$ cat config.mk
export PLATFORM = ihp-sg13g2
export DESIGN_NAME = l2_pmem_burst_responder_flat
export DESIGN_NICKNAME = d
export VERILOG_FILES = /design/src/rtl/l2_pmem_burst_responder_pkg.sv /design/src/rtl/l2_pmem_burst_responder_if.sv /design/src/rtl/l2_pmem_burst_responder_line_shift_buffer.sv /design/src/rtl/l2_pmem_burst_responder.sv /design/src/flat_wrapper.sv
export SDC_FILE = /design/constraint.sdc
export NUM_CORES = 1
export LEC_CHECK = 0
export BUFFER_PORTS_ARGS = -buffer_cell sg13g2_buf_2
export CAP_MARGIN = 20
export CORE_ASPECT_RATIO = 0.9
export CORE_UTILIZATION = 39
export DETAILED_ROUTE_END_ITERATION = 10
export GPL_ROUTABILITY_DRIVEN = 0
export MAX_ROUTING_LAYER = Metal4
export PLACE_DENSITY = 0.7
export SKIP_LAST_GASP = 1
export SYNTH_ARGS = -nofsm -noshare
export SYNTH_HDL_FRONTEND = slang
export SYNTH_HIERARCHICAL = 1
export SYNTH_SLANG_ARGS = --single-unit
$ cat constraint.sdc
create_clock -name clk -period 2.3 [get_ports clk]
set_clock_uncertainty 0.15 [all_clocks]
set_input_delay 0.46 -clock clk [delete_from_list [all_inputs] [get_ports clk]]
set_output_delay 0.46 -clock clk [all_outputs]
set_load 0.01 [all_outputs]
$ cat src/rtl/l2_pmem_burst_responder_pkg.sv
// Shared constants and types for the L2 physical-memory burst responder.
package l2_mem_pkg;

   localparam int LINE_W      = 256;
   localparam int BEAT_W      = 64;
   localparam int BEATS       = LINE_W / BEAT_W;
   localparam int OFFSET_BITS = 5;

   typedef enum logic [1:0] {
      IDLE,
      RD_BURST,
      WR_BURST,
      DONE
   } burst_state_t;

   // Align an address to the start of its cache line.
   function automatic logic [31:0] line_base(input logic [31:0] addr);
      return {addr[31:OFFSET_BITS], {OFFSET_BITS{1'b0}}};
   endfunction

endpackage

$ cat src/rtl/l2_pmem_burst_responder_if.sv
// L2-side line interface plus memory-side burst interface, bundled.
// slave: the responder. master: whoever plays L2 and the burst memory.
interface l2_pmem_burst_responder_if #(
   parameter int LINE_W = l2_mem_pkg::LINE_W,
   parameter int BEAT_W = l2_mem_pkg::BEAT_W
);

   // L2 cache side
   logic [31:0]       pmem_address;
   logic              pmem_read;
   logic              pmem_write;
   logic [LINE_W-1:0] pmem_wdata;
   logic [LINE_W-1:0] pmem_rdata;
   logic              pmem_resp;

   // burst memory side
   logic [31:0]       bmem_address;
   logic              bmem_read;
   logic              bmem_write;
   logic [BEAT_W-1:0] bmem_wdata;
   logic [BEAT_W-1:0] bmem_rdata;
   logic              bmem_resp;

   modport slave (
      input  pmem_address, pmem_read, pmem_write, pmem_wdata,
      input  bmem_rdata, bmem_resp,
      output pmem_rdata, pmem_resp,
      output bmem_address, bmem_read, bmem_write, bmem_wdata
   );

   modport master (
      output pmem_address, pmem_read, pmem_write, pmem_wdata,
      output bmem_rdata, bmem_resp,
      input  pmem_rdata, pmem_resp,
      input  bmem_address, bmem_read, bmem_write, bmem_wdata
   );

endinterface

$ cat src/rtl/l2_pmem_burst_responder_line_shift_buffer.sv
// One cache line held as BEATS beats. A whole line can be loaded at once,
// or a single beat written by index; a single beat can be read by index.
module line_shift_buffer #(
   parameter int LINE_W = l2_mem_pkg::LINE_W,
   parameter int BEAT_W = l2_mem_pkg::BEAT_W,
   parameter int IDX_W  = $clog2(LINE_W / BEAT_W)
) (
   input  logic              clk,
   input  logic              rst_n,
   input  logic              ld_en,
   input  logic [LINE_W-1:0] ld_line,
   input  logic              wr_en,
   input  logic [IDX_W-1:0]  wr_idx,
   input  logic [BEAT_W-1:0] wr_beat,
   input  logic [IDX_W-1:0]  rd_idx,
   output logic [BEAT_W-1:0] rd_beat,
   output logic [LINE_W-1:0] line
);

   localparam int BEATS = LINE_W / BEAT_W;

   // beat 0 sits in the low bits, so the packed view equals the line
   logic [BEATS-1:0][BEAT_W-1:0] beats_q;

   // whole-line load wins over a single-beat write
   always_ff @(posedge clk or negedge rst_n) begin
      if (!rst_n)
         beats_q <= '0;
      else if (ld_en)
         beats_q <= ld_line;
      else if (wr_en)
         beats_q[wr_idx] <= wr_beat;
   end

   assign line    = beats_q;
   assign rd_beat = beats_q[rd_idx];

endmodule

$ cat src/rtl/l2_pmem_burst_responder.sv
// Turns single-line L2 read/write-back requests into fixed 4-beat bursts
// toward main memory and answers L2 with a one-cycle pmem_resp.
module l2_pmem_burst_responder
   import l2_mem_pkg::*;
#(
   parameter int LINE_W = l2_mem_pkg::LINE_W,
   parameter int BEAT_W = l2_mem_pkg::BEAT_W
) (
   input  logic                      clk,
   input  logic                      rst_n,
   l2_pmem_burst_responder_if.slave  bus
);

   localparam int BEATS = LINE_W / BEAT_W;
   localparam int CNT_W = $clog2(BEATS);
   localparam logic [CNT_W-1:0] LAST_BEAT = CNT_W'(BEATS - 1);

   burst_state_t      state_q, state_d;
   logic [CNT_W-1:0]  cnt_q, cnt_d;
   logic [31:0]       addr_q;
   logic              ld_addr;
   logic              ld_wline;
   logic              rd_we;
   logic [BEAT_W-1:0] wr_beat;
   logic [BEAT_W-1:0] rd_beat_unused;
   logic [LINE_W-1:0] wr_line_unused;

   // state register and beat counter; reset abandons any burst in flight
   always_ff @(posedge clk or negedge rst_n) begin
      if (!rst_n) begin
         state_q <= IDLE;
         cnt_q   <= '0;
      end else begin
         state_q <= state_d;
         cnt_q   <= cnt_d;
      end
   end

   // next state, counter and capture strobes; write beats read on a tie
   always_comb begin
      state_d  = state_q;
      cnt_d    = cnt_q;
      ld_addr  = 1'b0;
      ld_wline = 1'b0;
      rd_we    = 1'b0;
      unique case (state_q)
         IDLE: begin
            if (bus.pmem_write) begin
               ld_addr  = 1'b1;
               ld_wline = 1'b1;
               state_d  = WR_BURST;
            end else if (bus.pmem_read) begin
               ld_addr = 1'b1;
               state_d = RD_BURST;
            end
         end
         RD_BURST, WR_BURST: begin
            if (bus.bmem_resp) begin
               rd_we = (state_q == RD_BURST);
               if (cnt_q == LAST_BEAT) begin
                  cnt_d   = '0;
                  state_d = DONE;
               end else begin
                  cnt_d = cnt_q + CNT_W'(1);
               end
            end
         end
         DONE:    state_d = IDLE;
         default: state_d = IDLE;
      endcase
   end

   // burst base address, frozen for the whole burst
   always_ff @(posedge clk or negedge rst_n) begin
      if (!rst_n)
         addr_q <= '0;
      else if (ld_addr)
         addr_q <= line_base(bus.pmem_address);
   end

   // read assembly: memory beats land at the counter position
   line_shift_buffer #(.LINE_W(LINE_W), .BEAT_W(BEAT_W)) u_rd_buf (
      .clk     (clk),
      .rst_n   (rst_n),
      .ld_en   (1'b0),
      .ld_line ('0),
      .wr_en   (rd_we),
      .wr_idx  (cnt_q),
      .wr_beat (bus.bmem_rdata),
      .rd_idx  (cnt_q),
      .rd_beat (rd_beat_unused),
      .line    (bus.pmem_rdata)
   );

   // write disassembly: line captured at accept, beats picked by counter
   line_shift_buffer #(.LINE_W(LINE_W), .BEAT_W(BEAT_W)) u_wr_buf (
      .clk     (clk),
      .rst_n   (rst_n),
      .ld_en   (ld_wline),
      .ld_line (bus.pmem_wdata),
      .wr_en   (1'b0),
      .wr_idx  ('0),
      .wr_beat ('0),
      .rd_idx  (cnt_q),
      .rd_beat (wr_beat),
      .line    (wr_line_unused)
   );

   assign bus.bmem_address = addr_q;
   assign bus.bmem_read    = (state_q == RD_BURST);
   assign bus.bmem_write   = (state_q == WR_BURST);
   assign bus.bmem_wdata   = (state_q == WR_BURST) ? wr_beat : '0;
   assign bus.pmem_resp    = (state_q == DONE);

endmodule
$ cat src/flat_wrapper.sv
// flat-port wrapper written by rule: the top's interface ports become plain ports
module l2_pmem_burst_responder_flat import l2_mem_pkg::*;
#(
   parameter int LINE_W = l2_mem_pkg::LINE_W,
   parameter int BEAT_W = l2_mem_pkg::BEAT_W
)
  (clk, rst_n, bus_pmem_address, bus_pmem_read, bus_pmem_write, bus_pmem_wdata, bus_bmem_rdata, bus_bmem_resp, bus_pmem_rdata, bus_pmem_resp, bus_bmem_address, bus_bmem_read, bus_bmem_write, bus_bmem_wdata);
  l2_pmem_burst_responder_if #(.LINE_W(LINE_W), .BEAT_W(BEAT_W)) bus_i ();
  input  logic clk;
  input  logic rst_n;
  input wire logic [$bits(bus_i.pmem_address)-1:0] bus_pmem_address;
  input wire logic [$bits(bus_i.pmem_read)-1:0] bus_pmem_read;
  input wire logic [$bits(bus_i.pmem_write)-1:0] bus_pmem_write;
  input wire logic [$bits(bus_i.pmem_wdata)-1:0] bus_pmem_wdata;
  input wire logic [$bits(bus_i.bmem_rdata)-1:0] bus_bmem_rdata;
  input wire logic [$bits(bus_i.bmem_resp)-1:0] bus_bmem_resp;
  output wire logic [$bits(bus_i.pmem_rdata)-1:0] bus_pmem_rdata;
  output wire logic [$bits(bus_i.pmem_resp)-1:0] bus_pmem_resp;
  output wire logic [$bits(bus_i.bmem_address)-1:0] bus_bmem_address;
  output wire logic [$bits(bus_i.bmem_read)-1:0] bus_bmem_read;
  output wire logic [$bits(bus_i.bmem_write)-1:0] bus_bmem_write;
  output wire logic [$bits(bus_i.bmem_wdata)-1:0] bus_bmem_wdata;
  assign bus_i.pmem_address = bus_pmem_address;
  assign bus_i.pmem_read = bus_pmem_read;
  assign bus_i.pmem_write = bus_pmem_write;
  assign bus_i.pmem_wdata = bus_pmem_wdata;
  assign bus_i.bmem_rdata = bus_bmem_rdata;
  assign bus_i.bmem_resp = bus_bmem_resp;
  assign bus_pmem_rdata = bus_i.pmem_rdata;
  assign bus_pmem_resp = bus_i.pmem_resp;
  assign bus_bmem_address = bus_i.bmem_address;
  assign bus_bmem_read = bus_i.bmem_read;
  assign bus_bmem_write = bus_i.bmem_write;
  assign bus_bmem_wdata = bus_i.bmem_wdata;
  l2_pmem_burst_responder #(.LINE_W(LINE_W), .BEAT_W(BEAT_W)) u_core (.clk(clk), .rst_n(rst_n), .bus(bus_i));
endmodule
==> metrics.cfg, run 1 <==
[floorplan]
fp.dieArea_um2=159000
die_y_um=380
die_x_um=419
num_tap_cells=0
initial_utilization=0.396
top_level_ports=712
rows=90
core_um2=130000

[critical_path]
reg2reg_depth=7
cp_slowest_cell=dfrbpq_1
slowest_delay_ns=0.30
cp-end-kind=primary output
startpoint_type=flop
r2r_slack_ns=0.25
r2r-start=u_core/state_q[0]
crit_chain=buf_8 > buf_1 > mux4_1 > and2_1 > buf_2
reg2reg_to=u_core/u_rd_buf/line[131]
worstPathArrival_ns=1.49
cp_max_fo=8
critPathRequiredTime_ns=1.69
crit_type=reg -> out

[clock_network]
ctsHoldBuffers=0
cts_made_buffers=85
root_buffer=buf_16
clockBufferDepth=3
ctsHtreeMaxLevel=4
path_clk_slew_ns=0.03
clock_latency_ns=0.34
cts_sinks=543
cts_setup_buffers=0
post_cts_resized=1
cts_tree=done

[yosys]
yosys_warnings=6
synth_area_per_cell_um2=18.5
synthCells=2785
syn_area_um2=51700

[route]
ant_nets=0
wl_mm=142
wl_metal3_mm=61.4
drc=0
drt-wirelength-per-cell_um=34.5
drt-metal2-wl_mm=75.3
wl_metal4_mm=5.66
dr_total_vias=25600
firstDrtPassIters=5
via_per_inst=6.19
first_iter_violations=1873

[power_and_ir_drop]
leakagePower_uw=4.49
powerDensity_nw_per_um2=551
power.total_uw=36300
ir_drop_mv=24.1

[timing]
period_needed_ns=2.10
setup_tns_ns=0
finalHoldViolCount=0
drv_slew=0
setup-violations-final=0
worstMarginPinSlew_ns=0.576
slew_headroom=0.770
drv_fanout=1
rsz0062_at_grt=false
final.period_utilization=0.913
fmax_mhz=476

[grt]
grt_use_total=0.155
globalRouteOverflowTotal=0
antenna_found_initial=3
grt_max_degree=449
grt_pass1_wl_mm=206
grt_pass1_vias=25700

[place]
io_buffers=701
placed_area_um2=61400
hpwl_mm=109

[hold_path]
whs_endpoint=u_core/u_rd_buf/line[203]
hold_path.startpoint=u_core/u_rd_buf/line[203]
hp-class=reg -> reg
worst_hold_path.num_cells=2

[cells_and_area]
design_area_um2=65800
finalNetCount=4478
area_growth_pct=27.4
drive_above_1_share=0.220

[outcome]
violations=fanout limit
status=finished, violations left

[job]
cap_violations=0

==> power breakdown <==
part	internal [uW]	switching (uW)
clock	6120	3030
combinational	4860	4530
sequential	16600	1180
total	27500	8740
==> state kept, by name, summed over array words and instances (netlist names) <==
signal,cells
u_core/bus.bmem_address,27
u_core/cnt_q,2
u_core/state_q,2
u_core/u_rd_buf/line,256
u_core/u_wr_buf/line,256
==> stage by stage <==
step | instances | worst slack, ns | hold WS, ns | utilization
floorplan | 3241 | 0.764 | 0.121 | -
global placement | 4029 | 0.298 | 0.131 | 0.471
detailed placement | 4034 | 0.255 | 0.133 | 0.471
CTS | 4132 | 0.0996 | 0.0383 | 0.505
global route | 4133 | 0.0195 | 0.0304 | 0.505
finish | 4133 | 0.200 | 0.138 | 0.505
==> final cells by class <==
class / count / area (um^2)
diodes: 1 / 5.44
clock buffers: 97 / 4400
clock inverters: 1 / 5.44
fillers: 7270 / 64500
inverters: 385 / 2100
multi-input cells: 1595 / 19900
flip-flops and latches: 543 / 26600
tie cells: 457 / 3320
repair buffers: 1054 / 9500
==> per-layer routing <==
metal | global-route usage | vias to the layer above | share of wire
Metal5 | - | - | 0
Metal2 | 0.283 | 12200 | 0.53
Metal4 | 0.00196 | 0 | 0.040
Metal1 | - | 12600 | -
Metal3 | 0.173 | 788 | 0.43
==> worst max path at each step <==
stage | slack (ns) | end | start | cells after the start
2_1_floorplan | 0.76 | bus_bmem_wdata[10] | u_core/cnt_q[0] | 4
3_3_place_gp | 0.30 | u_core/u_rd_buf/line[155] | bus_bmem_resp | 7
3_5_place_dp | 0.26 | u_core/u_wr_buf/line[68] | bus_pmem_write | 8
4_1_cts | 0.1 | bus_bmem_wdata[23] | u_core/cnt_q[1] | 5
5_1_grt | 0.02 | bus_bmem_wdata[23] | u_core/cnt_q[1] | 5
6_report | 0.20 | bus_bmem_wdata[1] | u_core/cnt_q[1] | 5
==> layout by cell type, fill, tap and decap left out <==
cell type,n
buf_1,255
buf_2,766
nor2_2,1
buf_16,98
nor2b_2,2
mux4_1,64
tielo,457
and2_1,70
mux2_2,7
buf_4,11
nor2b_1,131
and3_1,2
xnor2_1,2
nand2b_1,2
nand3b_1,5
o21ai_1,131
nor2_1,1
nand3_1,3
buf_8,21
mux2_1,276
nand2_1,128
a21oi_1,385
inv_1,386
dfrbpq_1,542
dfrbpq_2,1
antennanp,1
a22oi_1,257
a221oi_1,128
==> critical path, delay by kind of cell (launching register included) <==
kind	cells	cell delay, ns
buffers and inverters	3	0.51
DFF	1	0.30
muxes	1	0.25
and+or+nand+nor	1	0.09
(Power assumes the default switching activity.)
==> run 2, diff against run 1 <==
- CELL_PAD_IN_SITES_DETAIL_PLACEMENT: unset -> 0
- CELL_PAD_IN_SITES_GLOBAL_PLACEMENT: unset -> 2
- CORE_MARGIN: unset -> 17
- PLACE_DENSITY: 0.7 -> unset
- PLACE_DENSITY_LB_ADDON: unset -> 0.2
==> metrics.cfg, run 2 (synthesized netlist as in run 1, its figures left out) <==
[outcome]
status=finished, violations left
violations=fanout limit

[critical_path]
critPathRequiredTime_ns=1.69
reg2reg_to=u_core/u_rd_buf/line[110]
reg2reg_depth=7
worstPathArrival_ns=1.53
r2r-start=u_core/state_q[0]
crit_type=reg -> out
cp-end-kind=primary output
cp_max_fo=8
startpoint_type=flop
r2r_slack_ns=0.37

[timing]
layout_setup_ws_ns=0.163
setup-violations-final=0
final.period_utilization=0.929
drv_fanout=1
setup_tns_ns=0
worstMarginPinSlew_ns=0.576
rsz0062_at_grt=false
drv_slew=0
finalHoldViolCount=0
slew_headroom=0.770
period_needed_ns=2.14
fmax_mhz=468

[clock_network]
clock_latency_ns=0.34
clockBufferDepth=3
cts_sinks=543
path_clk_slew_ns=0.03
ctsHtreeMaxLevel=4
root_buffer=buf_16
ctsHoldBuffers=0
cts_made_buffers=85
cts_tree=done

[route]
wl_metal4_mm=4.53
dr_total_vias=24900
firstDrtPassIters=5
drt-metal2-wl_mm=74.6
wl_metal3_mm=65.0
drt-wirelength-per-cell_um=35.0
via_per_inst=6.04
first_iter_violations=1631
ant_nets=0
drc=0
wl_mm=144

[place]
hpwl_mm=110
io_buffers=701
pre_cts_slack_ns=0.309

[cells_and_area]
n_antenna_cell=0
drive_above_1_share=0.215
layout_commonest_cell=buf_2
layout_common_cells=buf_2, dfrbpq_1, tielo
fill_cells=7468
utilization=0.503
area_growth_pct=26.9
register_area_um2=26600
finalNetCount=4463
multi_input_area_um2=19900

[floorplan]
rows=90
initial_utilization=0.396
core_um2=130000
die_y_um=379
die_x_um=418
num_tap_cells=0
fp.dieArea_um2=158000
top_level_ports=712

[power_and_ir_drop]
powerDensity_nw_per_um2=553
ir_drop_mv=25.1
leakagePower_uw=4.46

[grt]
globalRouteOverflowTotal=0
grt_use_total=0.158
grt_pass1_wl_mm=208
antenna_found_initial=0
grt_max_degree=449
grt_pass1_vias=26000

[hold_path]
whs_endpoint=u_core/u_rd_buf/line[195]
hold_path.startpoint=u_core/u_rd_buf/line[195]
worst_hold_path.num_cells=2
hp-class=reg -> reg

[job]
cap_violations=0

## run 2: worst max-delay path, cell delays in order (launching register included)
cell and delay [ns]:
dfrbpq_2 0.26, buf_4 0.20, buf_2 0.24, mux4_1 0.28, and2_1 0.10, buf_2 0.10
## run 2: through the flow
step                hold WS [ns]  std cells  total power [uW]  area (um^2)
CTS                       0.0690       4115             36200        65500
floorplan                  0.121       3241             23400        55000
detailed placement         0.138       4017             27000        61100
global route              0.0730       4117             37700        65600
finish                     0.144       4117             36200        65600
global placement           0.130       4017             26700        61100
## run 2: layout make-up
type,count,share of cell area
sequential,543,0.406
multi-input combinational,1595,0.303
inverter,385,0.0320
clock buffer,97,0.0671
tie,457,0.0506
clock inverter,1,0.0000830
timing repair buffer,1039,0.141
## run 2: timing repair
| item | in CTS | in global routing |
|---|---|---|
| setup buffers | 0 | 2 |
| resized for setup | 2 | 0 |
| setup endpoints to repair | 19 | 1 |
## run 2: how the worst max path moves through the flow
| stage | to | slack, ns | startpoint | cells after the start |
|---|---|---|---|---|
| detailed placement | u_core/u_rd_buf/line[72] | 0.31 | bus_bmem_resp | 7 |
| global route | bus_bmem_wdata[29] | 0.03 | u_core/cnt_q[1] | 5 |
| floorplan | bus_bmem_wdata[10] | 0.76 | u_core/cnt_q[0] | 4 |
| finish | bus_bmem_wdata[46] | 0.16 | u_core/cnt_q[0] | 5 |
| CTS | bus_bmem_wdata[7] | 0.06 | u_core/state_q[1] | 5 |
| global placement | u_core/u_rd_buf/line[72] | 0.34 | bus_bmem_resp | 7 |
## run 2: power breakdown
part | total [uW] | internal (uW) | switching [uW]
combinational | 9350 | 4830 | 4520
sequential | 17700 | 16600 | 1170
clock | 9160 | 6120 | 3040
total | 36200 | 27500 | 8730
## run 2: layer usage
| layer | GRT usage | share of wire | up-vias |
|---|---|---|---|
| Metal3 | 0.185 | 0.45 | 539 |
| Metal5 | - | 0 | - |
| Metal4 | 0.00412 | 0.031 | 0 |
| Metal2 | 0.276 | 0.52 | 11800 |
| Metal1 | - | - | 12500 |
